`src/rtl/vcmux_arb.sv`:
```
// ---------------------------------------------------------------------------
// vcmux_arb
// Transmit-side virtual-channel multiplexer. VCN per-VC flit channels are
// merged onto one shared link through a single registered flit stage. The
// winning VC is picked by a round-robin arbiter and each output flit carries
// a one-hot VC tag (dovc) that serves as the select for the downstream demux.
//
// Optional feature (compile-time macro): VCMUX_PKTLOCK_EN
//   undefined : flit-level interleave, no lock register (default build)
//   defined   : packet-level lock; once a head flit (not also a tail) is
//               granted, only that VC may win until its tail transfers.
// ---------------------------------------------------------------------------
module vcmux_arb #(
  parameter int VCN = 2,
  parameter int DW  = 32,
  parameter int SCN = DW / 2
) (
  input  logic                     clk,
  input  logic                     rst_n,
  input  logic [VCN-1:0][SCN-1:0]  di0,
  input  logic [VCN-1:0][SCN-1:0]  di1,
  input  logic [VCN-1:0][SCN-1:0]  di2,
  input  logic [VCN-1:0][SCN-1:0]  di3,
  input  logic [VCN-1:0][2:0]      dit,
  input  logic [VCN-1:0]           div,
  output logic [VCN-1:0]           dia,
  output logic [SCN-1:0]           do0,
  output logic [SCN-1:0]           do1,
  output logic [SCN-1:0]           do2,
  output logic [SCN-1:0]           do3,
  output logic [2:0]               dot,
  output logic [VCN-1:0]           dovc,
  output logic                     dov,
  input  logic                     doa
);

  localparam int PW = (VCN > 1) ? $clog2(VCN) : 1;

  // Output flit register and arbiter state
  logic [SCN-1:0] r_do0;
  logic [SCN-1:0] r_do1;
  logic [SCN-1:0] r_do2;
  logic [SCN-1:0] r_do3;
  logic [2:0]     r_dot;
  logic [VCN-1:0] r_dovc;
  logic           r_dov;
  logic [PW-1:0]  r_ptr;

  // Combinational arbitration signals
  logic [VCN-1:0] w_mask;
  logic [VCN-1:0] w_req;
  logic [VCN-1:0] w_grant;
  logic [PW-1:0]  w_gidx;
  logic           w_found;
  logic           w_load;
  logic [VCN-1:0] w_dia;
  logic           w_xfer;
  logic [PW-1:0]  w_ptr_nxt;
  logic [SCN-1:0] w_d0;
  logic [SCN-1:0] w_d1;
  logic [SCN-1:0] w_d2;
  logic [SCN-1:0] w_d3;
  logic [2:0]     w_dt;
  logic           w_head_only;
  logic           w_tail;

`ifdef VCMUX_PKTLOCK_EN
  logic           r_lock_vld;
  logic [PW-1:0]  r_lock_vc;

  // While a packet is locked, only the owning VC may request
  always_comb begin
    w_mask = '0;
    if (r_lock_vld) begin
      w_mask = ~(VCN'(1) << r_lock_vc);
    end else begin
      w_mask = '0;
    end
  end

  // Lock is taken by a head-only flit and released by the tail of that VC
  always_ff @(posedge clk or negedge rst_n) begin
    if (!rst_n) begin
      r_lock_vld <= 1'b0;
      r_lock_vc  <= '0;
    end else if (w_xfer && w_head_only) begin
      r_lock_vld <= 1'b1;
      r_lock_vc  <= w_gidx;
    end else if (w_xfer && r_lock_vld && w_tail) begin
      r_lock_vld <= 1'b0;
      r_lock_vc  <= r_lock_vc;
    end else begin
      r_lock_vld <= r_lock_vld;
      r_lock_vc  <= r_lock_vc;
    end
  end
`else
  // Flit-level interleave: no VC is ever masked
  always_comb begin
    w_mask = '0;
  end
`endif

  // Request vector and stage-load condition; dia is held low during reset
  always_comb begin
    w_req  = div & ~w_mask;
    w_load = rst_n & (~r_dov | doa);
  end

  // Round-robin search: first request at or above ptr, wrapping modulo VCN
  always_comb begin
    int idx;
    idx     = 0;
    w_grant = '0;
    w_gidx  = '0;
    w_found = 1'b0;
    for (int k = 0; k < VCN; k++) begin
      idx = int'(r_ptr) + k;
      if (idx >= VCN) begin
        idx = idx - VCN;
      end else begin
        idx = idx;
      end
      if (!w_found && w_req[idx]) begin
        w_found      = 1'b1;
        w_grant[idx] = 1'b1;
        w_gidx       = PW'(idx);
      end else begin
        w_found = w_found;
      end
    end
  end

  // Accept handshake, next pointer and selected flit fields
  always_comb begin
    w_dia  = w_grant & {VCN{w_load}};
    w_xfer = |w_dia;
    if (int'(w_gidx) == VCN - 1) begin
      w_ptr_nxt = '0;
    end else begin
      w_ptr_nxt = w_gidx + PW'(1);
    end
    w_d0        = di0[w_gidx];
    w_d1        = di1[w_gidx];
    w_d2        = di2[w_gidx];
    w_d3        = di3[w_gidx];
    w_dt        = dit[w_gidx];
    w_head_only = w_dt[0] & ~w_dt[2];
    w_tail      = w_dt[2];
  end

  // Output flit stage: load on transfer, drain on accept, otherwise hold
  always_ff @(posedge clk or negedge rst_n) begin
    if (!rst_n) begin
      r_do0  <= '0;
      r_do1  <= '0;
      r_do2  <= '0;
      r_do3  <= '0;
      r_dot  <= 3'b000;
      r_dovc <= '0;
      r_dov  <= 1'b0;
    end else if (w_xfer) begin
      r_do0  <= w_d0;
      r_do1  <= w_d1;
      r_do2  <= w_d2;
      r_do3  <= w_d3;
      r_dot  <= w_dt;
      r_dovc <= w_grant;
      r_dov  <= 1'b1;
    end else if (r_dov && doa) begin
      r_dov  <= 1'b0;
    end else begin
      r_dov  <= r_dov;
    end
  end

  // Priority pointer moves just past the VC that was served
  always_ff @(posedge clk or negedge rst_n) begin
    if (!rst_n) begin
      r_ptr <= '0;
    end else if (w_xfer) begin
      r_ptr <= w_ptr_nxt;
    end else begin
      r_ptr <= r_ptr;
    end
  end

  assign dia  = w_dia;
  assign do0  = r_do0;
  assign do1  = r_do1;
  assign do2  = r_do2;
  assign do3  = r_do3;
  assign dot  = r_dot;
  assign dovc = r_dovc;
  assign dov  = r_dov;

endmodule

```
`config.mk`:
```
export PLATFORM = ihp-sg13g2
export DESIGN_NAME = vcmux_arb
export DESIGN_NICKNAME = d
export VERILOG_FILES = /design/src/rtl/vcmux_arb.sv
export SDC_FILE = /design/constraint.sdc
export NUM_CORES = 1
export LEC_CHECK = 0
export ABC_AREA = 1
export BUFFER_PORTS_ARGS = -buffer_cell sg13g2_buf_2
export CORE_MARGIN = 17
export CORE_UTILIZATION = 49
export CTS_CLUSTER_DIAMETER = 80
export DETAILED_ROUTE_END_ITERATION = 6
export PLACE_DENSITY_LB_ADDON = 0.2
export SYNTH_ARGS = -nofsm -noshare
export SYNTH_HDL_FRONTEND = slang
export SYNTH_SLANG_ARGS = --single-unit
```
`constraint.sdc`:
```
create_clock -name clk -period 1 [get_ports clk]
set_input_delay 0.2 -clock clk [delete_from_list [all_inputs] [get_ports clk]]
set_output_delay 0.2 -clock clk [all_outputs]
set_load 0.03 [all_outputs]
```
; ---- Word-level counts from Yosys, hierarchy flattened
; Cells that the tools add are included.
[op_classes]
n_addsub = 4
order_cmp = 7
muxes = 30
bitwise = 5
reduce_logical = 7
[ops]
columns = op, n
row1 = two-way mux 16 bit, 8
row2 = "greater-or-equal comparator 32 x 1 -> 1 bit, second input constant", 2
row3 = "less-than comparator 32 x 3 -> 1 bit, second input constant", 2
row4 = two-way mux 32 bit, 2
row5 = two-way mux 1 bit, 14
row6 = two-way mux 3 bit, 2
row7 = logical AND 1 bit, 4
row8 = two-way mux 2 bit, 2
row9 = "subtractor 1 x 2 -> 3 bit, second input constant", 1
row10 = "subtractor 2 x 2 -> 3 bit, second input constant", 1
row11 = "adder 1 x 1 -> 2 bit, second input constant", 1
row12 = AND 2 bit, 1
row13 = demux 1 bit (select 1 bit), 2
row14 = "greater-or-equal comparator 1 x 2 -> 1 bit, second input constant", 1
row15 = "greater-or-equal comparator 2 bit, second input constant", 1
row16 = "less-than comparator 1 x 2 -> 1 bit, second input constant", 1
row17 = bitwise OR 2 bit, 1
row18 = nonzero test 2 bit, 1
row19 = OR reduction 2 bit, 1
row20 = "adder 1 bit, second input constant", 1
row21 = AND 1 bit, 1
row22 = zero test 1 bit, 1
row23 = NOT 1 bit, 1
row24 = bitwise OR 1 bit, 1
[word_totals]
reg_bits = 71
inputBits = 139
out_inout_bits = 72

; ---- Depth between registers and ports, before layout
; Gate-level depths: netlist of run 1.
[depth]
ltp_word = 12
mapped_depth = 9

; ---- Least setup slack after synthesis of run 1
; OpenSTA, ideal clock, no wires.
[synth_path]
kind = input port to flip-flop
from = in div[1]
to = reg r_dovc[1], in the netlist dovc[1]
arrival_ps = 887
setup_slack_ps = -5
stages = 9
n_path_buf = 4
path_cell_list = buf_8 -> nand2_2 -> buf_8 -> nand2_1 -> nand2_1 -> buf_2 -> buf_8 -> inv_1 -> a21o_1
[synth_between]
elab_chain_len = 9
elab_cells_between_ends = 14
[synth_rtl]
columns = item, line
row1 = start: declaration, 25  ; input logic [VCN-1:0] div,
row2 = two-way mux 1 bit (implied by the code) (3 in series), 124  ; if (!w_found && w_req[idx]) begin
row3 = two-way mux 1 bit, 124
row4 = zero test 1 bit, 124
row5 = logical AND 1 bit, 124
row6 = two-way mux 2 bit *, 124
row7 = AND 2 bit *, 136  ; w_dia = w_grant & {VCN{w_load}};
row8 = via dia[1], 26  ; output logic [VCN-1:0] dia,
row9 = OR reduction 2 bit *, 137  ; w_xfer = |w_dia;
row10 = end signal: assignment, 168  ; r_dovc <= w_grant;
row11 = end: declaration, 45  ; logic [VCN-1:0] r_dovc;
; The timed path passes the listed nets; every way through them passes the cells marked *. The select of a mux whose other input is x is not followed.
; A chain may end at the register's enable or synchronous reset.

; ---- Final worst setup path of run 1
[layout_path]
from = reg r_ptr
to = out dia[1]
[layout_between]
elab_chain_len = 10
elab_cells_between_ends = 30
[layout_rtl]
columns = item, line
row1 = start: declaration, 47  ; logic [PW-1:0] r_ptr;
row2 = start signal: assignment, 182  ; r_ptr <= w_ptr_nxt;
row3 = start signal: assignment, 184  ; r_ptr <= r_ptr;
row4 = "adder 1 x 1 -> 2 bit, or another cell as far along", 118  ; idx = int'(r_ptr) + k;
row5 = "subtractor 2 x 2 -> 3 bit, or another cell as far along", 120  ; idx = idx - VCN;
row6 = "two-way mux 32 bit, or another cell as far along", 119  ; if (idx >= VCN) begin
row7 = "greater-or-equal comparator 32 x 1 -> 1 bit (implied by the code), or another cell as far along", 126  ; w_grant[idx] = 1'b1;
row8 = "logical AND 1 bit (implied by the code), or another cell as far along", 126
row9 = "two-way mux 1 bit (implied by the code), or another cell as far along", 126
row10 = "demux 1 bit (select 1 bit), or another cell as far along", 126
row11 = bitwise OR 2 bit (no source line) or logical AND 1 bit (tied branches), n/a
row12 = two-way mux 2 bit *, 124
row13 = AND 2 bit *, 136
row14 = end: declaration, 26
; Every way passes the cells marked *; elsewhere a longest branch is shown, timed or not. The select of a mux whose other input is x is not followed.

==> qor.csv, run 1 <==
stage,metric,value,unit
drt,vias per cell,5.71,
synth,"Seq/Total Area, Yosys",0.463,
worst_setup_path,Slowest cell on crit path,dfrbpq_2,
synth,Post-Syn Nets,688,
finish,filler cell count,583,
power,Leak,307,nW
worst_setup_path,crit end category,output pin,
global_routing,gr ovfl total,0,
finish,P&R area growth vs syn,61.2,%
finish,share of cells above drive strength 1,0.497,
global_routing,initial antenna violation count,0,
place,Area after DPL,10100,sq um
drt,routed wl Metal3,10400,um
die,Initial Util,0.503,
synth,Main synth FF type,dfrbpq_1,
place,GP Congestion,0.606,
die,Die W,158,um
place,dpl hpwl,17400,um
worst_setup_path,CP required,0.80,ns
synth,top cell type's share of synthesized area,0.463,
status,status,"finished, violations left",
synth,Post-synth top cells,"nand2_1, nand3_1, dfrbpq_1",
sta,final hold violation count,0,
clock_tree,Root Buffer,buf_4,
drt,DR WL/cell,27.1,um
worst_setup_path,Critical Path Most Common Cell,nand2_2,
global_routing,largest net degree at the start of global routing,17,
worst_setup_path,worst-path fanout max,3,
worst_setup_path,Crit path largest cell delay,0.20,ns
sta,Max-slew headroom,0.902,
sta,Final min period,1.17,ns
die,# IOs,211,
synth,most common cell in the netlist,nand2_1,
sta,max-fanout violation count,1,
place,Port Buf Inserts,210,
sta,"Setup violations, final",69,
worst_setup_path,crit path cell chain,buf_2 > nand2_2 > nand2_2 > nand2_2 > buf_8 > inv_8 > buf_16,
worst_setup_path,R2R cell count,11,
synth,"area leader, netlist",dfrbpq_1,
place,"worst slack, placed",-0.120,ns
clock_tree,Clock Pin Slew Worst Setup and Hold Paths,0.04,ns
synth,"FF+latch count, synth",71,
synth,"top cells by area, synth","dfrbpq_1, nand3_1, nand2_1, buf_2, buf_8",
finish,fin nets,994,
run,# Max-Cap Violations,0,
power,Power Dens Cells,982,nW/um^2
global_routing,first-pass GRT wire length,32400,um
worst_setup_path,worst reg2reg path endpoint,do2[12],
drt,vias,4923,
finish,post-route cell area,12100,sq um
die,die area,24900,sq um
clock_tree,CTS Buffer Depth,2,
die,core area,14900,sq um
power,maximum vdd drop,16600,uV
worst_setup_path,reg2reg start,r_ptr,
drt,drt first pass iters,4,
finish,Ant. Diodes,0,
worst_setup_path,critical path class,flip-flop to output pin,
worst_setup_path,Critical path destination,dia[1],
drt,Metal4 routed WL,1020,um
worst_hold_path,worst hold path type,input port to asynchronous set/reset pin,
sta,f_max,0.852,GHz
sta,Final WS setup,-0.173,ns
sta,post-route clock period utilization,1.17,
drt,wl on Metal2,11900,um
global_routing,GR Util Metal4,0.00276,
drt,DRT iter0 DRCs,256,
sta,worst hold margin,0.0889,ns
synth,mean post-synth cell area,13.7,sq um
worst_setup_path,Critical Path Start Type,flip-flop,
sta,unrepaired setup endpoints after global routing,true,
drt,Post-DRT Antenna Nets,0,
global_routing,gr busiest metal,Metal2,
worst_setup_path,r2r setup slk,-0.11,ns
sta,slew at the pin closest to its max-slew limit,0.245,ns
worst_setup_path,Critical Path AT,0.97,ns
die,Die H,158,um
synth,Synth Cell Area,7500,sq um
global_routing,Metal2 Use GR,0.275,
drt,DRC,0,
clock_tree,Clock Latency Late Sink,0.34,ns
synth,Yosys warnings,1,
clock_tree,H-tree levels,4,
global_routing,vias in the first global route,4962,
global_routing,Metal3 Usage GRT,0.189,
sta,Slew Limit Fails,0,
clock_tree,CTS Sinks,71,
synth,Syn Inst Count,549,
synth,post-synth cell types,13,
drt,Routed WL,23400,um
worst_setup_path,Crit. Startpoint,r_ptr,
global_routing,Total GRT Usage,0.114,
die,FP Rows,32,
die,TAP cells,0,
sta,skew final,0.00635,ns
status,violations in the final reports,"fanout limit, setup timing",
clock_tree,CTS tree,built,
clock_tree,Num CTS Buffers,17,
cells by family (layout without fill, tap and decap cells):
logic type	Yosys count	in the layout	share of synthesized area
AND/OR/NAND/NOR	413	413	0.449
flip-flops	71	71	0.463
buffers and inverters	59	372	0.0783
AO/OA/AOI/OAI	6	6	0.00895
metal layers:
| metal | up-vias | part of all wire |
|---|---|---|
| Metal5 | - | 0 |
| Metal4 | 0 | 0.043 |
| Metal3 | 161 | 0.45 |
| Metal2 | 2257 | 0.51 |
| Metal1 | 2505 | - |
cell type report:
cell class	instances	area [sq um]	share of cell area
inverter	6	58.1	0.00480
sequential	71	3480	0.288
clock inverter	9	49.0	0.00405
clock buffer	17	392	0.0324
timing repair buffer	340	4290	0.355
multi-input combinational	419	3820	0.316
repair_timing:
action	in CTS	in global routing
resized for setup	19	189
hold buffers	0	0
setup endpoints to repair	62	70
pin swaps	2	82
setup buffers	8	12
worst min path at each step:
stage | endpoint | slack [ns] | depth (start not counted)
6_report | dov | 0.09 | 1
5_1_grt | dov | 0.06 | 1
4_1_cts | dov | 0.08 | 1
3_5_place_dp | do2[12] | 0.28 | 2
3_3_place_gp | do2[12] | 0.28 | 2
2_1_floorplan | do0[0] | 0.30 | 0
stage by stage:
step | utilization | TNS, ns | std cells | power, mW
2_1_floorplan | - | 0 | 549 | 7.34
3_5_place_dp | 0.679 | -4.73 | 819 | 8.91
5_1_grt | 0.811 | -9.40 | 862 | 12.4
4_1_cts | 0.719 | -6.75 | 853 | 11.0
6_report | 0.811 | -5.67 | 862 | 11.9
3_3_place_gp | 0.679 | -2.28 | 819 | 8.83
registers in the layout (all words and copies together) (netlist names):
name and cells:
do2 16, dovc 2, do3 16, do0 16, dot 3, dov 1, do1 16, r_ptr 1
worst max-delay path, delay by kind of cell, from the launching register on:
family | cells | cell delay [ns]
AND/OR/NAND/NOR | 3 | 0.18
buffers and inverters | 4 | 0.26
flip-flops | 1 | 0.20
where the power goes:
| group | total, mW | internal [mW] | switching (mW) |
|---|---|---|---|
| combinational | 4.43 | 2.03 | 2.40 |
| sequential | 5.41 | 5.07 | 0.345 |
| clock | 2.03 | 1.23 | 0.802 |
layout by cell type (no fill, tap or decap):
master,instances
a21o_1,2
nand2_1,104
a21oi_2,2
nand2_2,107
inv_1,13
o21ai_1,1
inv_8,2
dfrbpq_1,69
buf_8,43
a21oi_1,1
buf_4,18
buf_2,232
buf_16,22
nand3_1,202
buf_1,42
dfrbpq_2,2
(Power assumes the default switching activity.)
==> inputs of run 2 (changes only) <==
Settings changed: BUFFER_PORTS_ARGS -buffer_cell sg13g2_buf_2 to default, CORE_UTILIZATION 49 to 55, DONT_BUFFER_PORTS from default to 1, PLACE_DENSITY_LB_ADDON 0.2 to 0.25.
==> run 2 against run 1 <==
Register-to-register slack better by 0.04 ns. Critical path depth is 1 lower. Clock skew is 0.0031 ns lower. Largest power group unchanged. Power is 7.8% lower. Setup slack better by 0.074 ns. Core utilization decreased by 6.4 points. Worst hold slack worse by 0.11 ns. Flip-flop and latch count did not move. Clock power about the same. Cell count down 27%. The run ends with hold timing, fanout limit, setup timing unresolved. Combinational power shrank 42%. Via count down 17%.
==> qor.csv, run 2 (synthesis results as in run 1) <==
stage,metric,value,unit,change
status,status,"finished, violations left",,unchanged
status,violations in the final reports,"hold timing, fanout limit, setup timing",,"was fanout limit, setup timing"
clock_tree,CTS Sinks,71,,unchanged
global_routing,vias in the first global route,3955,,was 4962
clock_tree,Root Buffer,buf_4,,unchanged
worst_setup_path,crit end category,output pin,,unchanged
sta,Final min period,1.10,ns,was 1.17 ns
drt,vias,4072,,was 4923
die,Die W,151,um,was 158 um
global_routing,initial antenna violation count,0,,unchanged
drt,Metal4 routed WL,603,um,was 1020 um
place,GP Congestion,0.603,,was 0.606
die,# IOs,211,,unchanged
worst_setup_path,R2R cell count,11,,unchanged
sta,skew final,0.00325,ns,was 0.00635 ns
drt,DRC,0,,unchanged
power,Power Dens Cells,1110,nW/um^2,was 982 nW/um^2
sta,post-route clock period utilization,1.10,,was 1.17
place,"worst slack, placed",-0.232,ns,was -0.120 ns
die,die area,22700,sq um,was 24900 sq um
clock_tree,CTS Buffer Depth,2,,unchanged
die,FP Rows,30,,was 32
sta,f_max,0.910,GHz,was 0.852 GHz
worst_setup_path,worst-path fanout max,3,,unchanged
sta,Slew Limit Fails,0,,unchanged
die,Die H,151,um,was 158 um
clock_tree,CTS tree,built,,unchanged
sta,unrepaired setup endpoints after global routing,true,,unchanged
finish,most frequent cells in the layout,"nand3_1, nand2_1, nand2_2",,"was buf_2, nand3_1, nand2_2"
worst_setup_path,CP required,0.80,ns,about the same
clock_tree,H-tree levels,4,,unchanged
worst_setup_path,worst reg2reg path endpoint,do1[11],,was do2[12]
sta,Max-slew headroom,0.918,,was 0.902
die,core area,13200,sq um,was 14900 sq um
finish,share of cells above drive strength 1,0.273,,was 0.497
worst_setup_path,Critical Path Start Type,flip-flop,,unchanged
die,TAP cells,0,,unchanged
clock_tree,Num CTS Buffers,17,,unchanged
finish,fin nets,761,,was 994
global_routing,Total GRT Usage,0.109,,was 0.114
worst_setup_path,critical path class,flip-flop to output pin,,unchanged
drt,Post-DRT Antenna Nets,0,,unchanged
sta,slew at the pin closest to its max-slew limit,0.206,ns,was 0.245 ns
drt,drt first pass iters,4,,unchanged
drt,routed wl Metal3,8840,um,was 10400 um
finish,post-route cell area,9830,sq um,was 12100 sq um
power,Leak,301,nW,was 307 nW
sta,"Setup violations, final",53,,was 69
power,Pwr Total,11.0,mW,was 11.9 mW
sta,final hold violation count,47,,was 0
sta,worst hold margin,-0.0168,ns,was 0.0889 ns
drt,DRT iter0 DRCs,258,,was 256
finish,filler cell count,577,,was 583
global_routing,gr ovfl total,0,,unchanged
finish,P&R area growth vs syn,31.0,%,was 61.2%
finish,Ant. Diodes,0,,unchanged
sta,Final WS setup,-0.0994,ns,was -0.173 ns
sta,setup TNS,-1.24,ns,was -5.67 ns
global_routing,first-pass GRT wire length,27500,um,was 32400 um
drt,wl on Metal2,10500,um,was 11900 um
drt,vias per cell,6.47,,was 5.71
power,maximum vdd drop,27100,uV,was 16600 uV
worst_hold_path,worst hold path type,input port to asynchronous set/reset pin,,unchanged
run,# Max-Cap Violations,0,,unchanged
sta,max-fanout violation count,1,,unchanged
clock_tree,Clock Pin Slew Worst Setup and Hold Paths,0.03,ns,was 0.04 ns
finish,"commonest non-fill, non-tap cell in the layout",nand3_1,,was buf_2
worst_setup_path,Critical Path AT,0.90,ns,was 0.97 ns
place,Port Buf Inserts,0,,was 210
drt,Routed WL,20000,um,was 23400 um
clock_tree,Clock Latency Late Sink,0.33,ns,was 0.34 ns
place,dpl hpwl,14200,um,was 17400 um
drt,DR WL/cell,31.7,um,was 27.1 um
worst_setup_path,reg2reg start,r_ptr,,unchanged
worst_setup_path,r2r setup slk,-0.07,ns,was -0.11 ns
global_routing,largest net degree at the start of global routing,72,,was 17
place,Area after DPL,7910,sq um,was 10100 sq um
die,Initial Util,0.570,,was 0.503
-- run 2: cell count changes in the layout (fill, tap and decap cells not counted), sizes merged --
| cell | before | now |
|---|---|---|
| buf | 357 | 121 |
| dlygate4sd3 | 0 | 3 |
-- run 2: cell type report --
type	instances	area (sq um)	share of cell area
multi-input cells	419	3700	0.377
flip-flops and latches	71	3480	0.354
repair buffers	107	2140	0.218
clock buffers	17	392	0.0399
inverters	6	59.9	0.00609
clock inverters	9	49.0	0.00498
-- run 2: what timing repair did --
| item | in CTS | in global routing |
|---|---|---|
| hold buffers | 1 | 2 |
| setup buffers | 13 | 18 |
| gates resized for setup | 35 | 144 |
| endpoints found under the setup margin | 36 | 70 |
| hold endpoints to repair | 3 | 4 |
| pin swaps | 2 | 49 |
-- run 2: metrics by stage --
| stage | utilization | instances |
|---|---|---|
| floorplan | - | 549 |
| global placement | 0.599 | 573 |
| detailed placement | 0.600 | 575 |
| CTS | 0.654 | 613 |
| global route | 0.746 | 629 |
| finish | 0.746 | 629 |
-- run 2: report_power, final --
group	internal (mW)	switching, mW	total [mW]
clock network	1.23	0.793	2.02
registers	5.08	1.29	6.37
logic	1.42	1.14	2.56
total	7.73	3.22	11.0
-- run 2: worst max-delay path, stage by stage, from the launching register on --
cell,delay [ns]
dfrbpq_2,0.20
nand2_2,0.07
nand2_2,0.05
nand2_2,0.07
buf_8,0.10
inv_8,0.03
buf_16,0.06
-- run 2: worst max-delay path by stage --
stage	from	to	slack, ns
3_5_place_dp	r_ptr	do2[10]	-0.23
3_3_place_gp	div[1]	do1[7]	-0.04
4_1_cts	r_ptr	dia[1]	-0.09
6_report	r_ptr	dia[1]	-0.1
5_1_grt	r_ptr	dia[1]	-0.15
2_1_floorplan	div[1]	dia[1]	0.07
-- run 2: metal layers --
metal,GRT usage,part of all wire
Metal3,0.174,0.44
Metal4,0.00245,0.030
Metal2,0.269,0.53
Metal5,0,0
==> inputs of run 3 (changes only) <==
Settings changed: ABC_AREA 1 to default.
==> run 3 against run 2 <==
The run still ends with hold timing, fanout limit, setup timing unresolved. Area after synthesis shrank 15%. Cell count is 11% lower. Synthesized cell count down 28%. Fmax fell by 8.5%. Flip-flop and latch count unchanged. Sequential power is 16% lower. Non-clock buffer count is 67 higher. Largest cell class is now flip-flops and latches.
==> qor.csv, run 3 <==
stage,metric,value,unit,change
synth,top cell type's share of synthesized area,0.546,,was 0.463
synth,most common cell in the netlist,inv_1,,was nand2_1
sta,max-fanout violation count,2,,was 1
clock_tree,Num CTS Buffers,17,,unchanged
clock_tree,Root Buffer,buf_4,,unchanged
worst_setup_path,Crit path largest cell delay,0.18,ns,was 0.20 ns
worst_setup_path,Critical Path Start Type,flip-flop,,unchanged
drt,DRT iter0 DRCs,461,,was 258
synth,Post-synth top cells,"inv_1, dfrbpq_1, a221oi_1, nor4_1, buf_1",,"was nand2_1, nand3_1, dfrbpq_1"
die,FP Rows,27,,was 30
power,maximum vdd drop,15000,uV,was 27100 uV
die,core area,10900,sq um,was 13200 sq um
die,Die W,142,um,was 151 um
clock_tree,Clock Pin Slew Worst Setup and Hold Paths,0.04,ns,was 0.03 ns
sta,skew final,0.00813,ns,was 0.00325 ns
worst_setup_path,Critical Path Most Common Cell,buf_8,,was nand2_2
clock_tree,H-tree levels,4,,unchanged
finish,P&R area growth vs syn,51.9,%,was 31.0%
synth,post-synth cell types,18,,was 13
synth,Yosys warnings,1,,unchanged
clock_tree,CTS Buffer Depth,2,,unchanged
synth,Main synth FF type,dfrbpq_1,,unchanged
finish,Finished Layout Cells,561,,was 629
drt,drt first pass iters,5,,was 4
power,switching power,2.34,mW,was 3.22 mW
power,Leak,201,nW,was 301 nW
sta,final hold violation count,62,,was 47
sta,slew at the pin closest to its max-slew limit,0.251,ns,was 0.206 ns
clock_tree,Clock Latency Late Sink,0.33,ns,about the same
worst_setup_path,crit end category,flip-flop,,was output pin
place,dpl hpwl,12700,um,was 14200 um
drt,DRC,0,,unchanged
finish,Ant. Diodes,0,,unchanged
worst_setup_path,crit path cell chain,nor2b_2 > buf_1 > nor3_2 > buf_8 > buf_8 > buf_8 > buf_8 > buf_8 > buf_16 > a221oi_1,,was nand2_2 > nand2_2 > nand2_2 > buf_8 > inv_8 > buf_16
synth,post-synthesis xor/xnor area fraction,0,,unchanged
worst_setup_path,Slowest cell on crit path,dfrbpq_2,,unchanged
sta,Final WS setup,-0.202,ns,was -0.0994 ns
global_routing,vias in the first global route,3616,,was 3955
finish,share of cells above drive strength 1,0.164,,was 0.273
sta,setup TNS,-5.94,ns,was -1.24 ns
synth,post-synthesis simple-gate area fraction,0.131,,was 0.449
drt,Routed WL,21000,um,was 20000 um
sta,post-route clock period utilization,1.20,,was 1.10
die,Initial Util,0.584,,was 0.570
power,clock share of power,0.237,,was 0.185
run,# Max-Cap Violations,0,,unchanged
clock_tree,CTS tree,built,,unchanged
power,Sw Share,0.261,,was 0.294
finish,"commonest non-fill, non-tap cell in the layout",inv_1,,was nand3_1
global_routing,Total GRT Usage,0.127,,was 0.109
worst_setup_path,critical path class,flip-flop to flip-flop,,was flip-flop to output pin
finish,fin nets,687,,was 761
sta,Slew Limit Fails,0,,unchanged
drt,Post-DRT Antenna Nets,0,,unchanged
sta,Final min period,1.20,ns,was 1.10 ns
worst_setup_path,"delay-heaviest family, CP",buffers and inverters,,was flip-flops
synth,"Seq/Total Area, Yosys",0.546,,was 0.463
synth,"area leader, netlist",dfrbpq_1,,unchanged
synth,"top cells by area, synth","dfrbpq_1, a221oi_1, inv_1, nor4_1, buf_1",,"was dfrbpq_1, nand3_1, nand2_1, buf_2, buf_8"
die,# IOs,211,,unchanged
sta,f_max,0.832,GHz,was 0.910 GHz
worst_setup_path,CP bufs+invs,7,,was 3
synth,Syn Inst Count,394,,was 549
worst_setup_path,worst-path fanout max,8,,was 3
power,Reg power frac,0.599,,was 0.581
worst_setup_path,Crit. Startpoint,dov,,was r_ptr
drt,vias,3934,,was 4072
die,TAP cells,0,,unchanged
sta,Max-slew headroom,0.900,,was 0.918
status,status,"finished, violations left",,unchanged
synth,"FF+latch count, synth",71,,unchanged
power,Int Pwr,6.62,mW,was 7.73 mW
place,Post-Place Cells,420,,was 575
global_routing,largest net degree at the start of global routing,75,,was 72
place,GP Congestion,0.605,,was 0.603
synth,largest family of logic cells by synthesized area,buffers and inverters,,was simple AND/OR/NAND/NOR gates
synth,post-synthesis mux area share,0,,unchanged
finish,utilization after layout,0.886,,was 0.746
synth,post-synthesis compound-gate area fraction,0.159,,was 0.00895
global_routing,gr ovfl total,0,,unchanged
drt,vias per cell,7.01,,was 6.47
sta,"Setup violations, final",66,,was 53
power,Power Dens Cells,926,nW/um^2,was 1110 nW/um^2
worst_setup_path,reg2reg start,dov,,was r_ptr
power,Gate power share,0.163,,was 0.234
synth,mean post-synth cell area,16.2,sq um,was 13.7 sq um
worst_hold_path,worst hold path type,input port to asynchronous set/reset pin,,unchanged
global_routing,first-pass GRT wire length,27600,um,was 27500 um
die,Die H,142,um,was 151 um
synth,Synth Cell Area,6380,sq um,was 7500 sq um
place,"worst slack, placed",-0.0859,ns,was -0.232 ns
place,Port Buf Inserts,0,,unchanged
synth,Post-Syn Nets,533,,was 688
die,die area,20100,sq um,was 22700 sq um
global_routing,initial antenna violation count,0,,unchanged
worst_setup_path,CP required,1.18,ns,was 0.80 ns
sta,unrepaired setup endpoints after global routing,true,,unchanged
drt,DR WL/cell,37.4,um,was 31.7 um
sta,worst hold margin,-0.0180,ns,was -0.0168 ns
clock_tree,CTS Sinks,71,,unchanged
worst_setup_path,Critical Path AT,1.38,ns,was 0.90 ns
status,violations in the final reports,"hold timing, fanout limit, setup timing",,unchanged
finish,most frequent cells in the layout,"inv_1, dlygate4sd3_1, dfrbpq_1",,"was nand3_1, nand2_1, nand2_2"
==> run 3: cell count changes in the layout (fill, tap and decap cells not counted), sizes merged, moves of 67 or more <==
cell,delta
nand2,-209
nand3,-202
inv,+129
dlygate4sd3,+86
a221oi,+67
nor4,+67
==> run 3: layout make-up <==
class / instances / area [sq um]
fill: 275 / 1240
multi-input combinational: 149 / 1970
clock inverter: 9 / 49.0
timing repair buffer: 174 / 3010
inverter: 135 / 735
clock buffer: 23 / 435
sequential: 71 / 3480
==> run 3: layer usage <==
layer	GRT usage	routed length [um]
Metal2	0.341	11000
Metal3	0.180	8380
Metal4	0.00533	1660
Metal5	0	0
==> run 3: path summary, 6_finish.rpt <==
path	to	slack, ns	cells after the start
max	do1[7]	-0.20	10
min	dovc[1]	-0.02	0
max reg2reg	do1[7]	-0.20	10
min reg2reg	r_ptr	0.40	2
max in group asynchronous	do1[15]	0.41	1
min in group clk	do3[1]	0.02	2
==> run 3: cells by family (layout without fill, tap and decap cells) <==
family                 count (synthesis)  in the layout
buffers and inverters                174            341
and+or+nand+nor                       78             78
AOI/OAI and AO/OA                     71             71
DFF                                   71             71
==> run 3: power by group through the flow <==
stage	registers [mW]	logic [mW]	clock network, mW
final	5.37	1.46	2.13
after global routing	5.42	1.57	2.27
after CTS	5.37	1.13	2.13
after detailed placement	5.39	0.875	0
after global placement	5.38	0.834	0
after floorplan	5.24	0.584	0
==> run 3: worst reg2reg max path, delay by kind of cell (launching register included) <==
kind / cells / stage delay (ns)
AOI/OAI and AO/OA: 1 / 0.15
DFF: 1 / 0.18
and+or+nand+nor: 2 / 0.18
buffers and inverters: 7 / 0.54
==> run 3: stage by stage <==
step	area, sq um	total power, mW	hold WS, ns
6_report	9680	8.96	-0.0180
5_1_grt	9680	9.26	-0.00442
4_1_cts	8690	8.63	-0.0169
3_5_place_dp	6780	6.26	0.310
3_3_place_gp	6780	6.21	0.302
2_1_floorplan	6400	5.83	0.283
==> run 3: timing repair <==
action / 4_1_cts / 5_1_grt
hold endpoints to repair: 71 / 27
pin swaps: 18 / 50
setup endpoints to repair: 56 / 72
setup buffers: 7 / 13
gates resized for setup: 27 / 60
hold buffers: 70 / 19
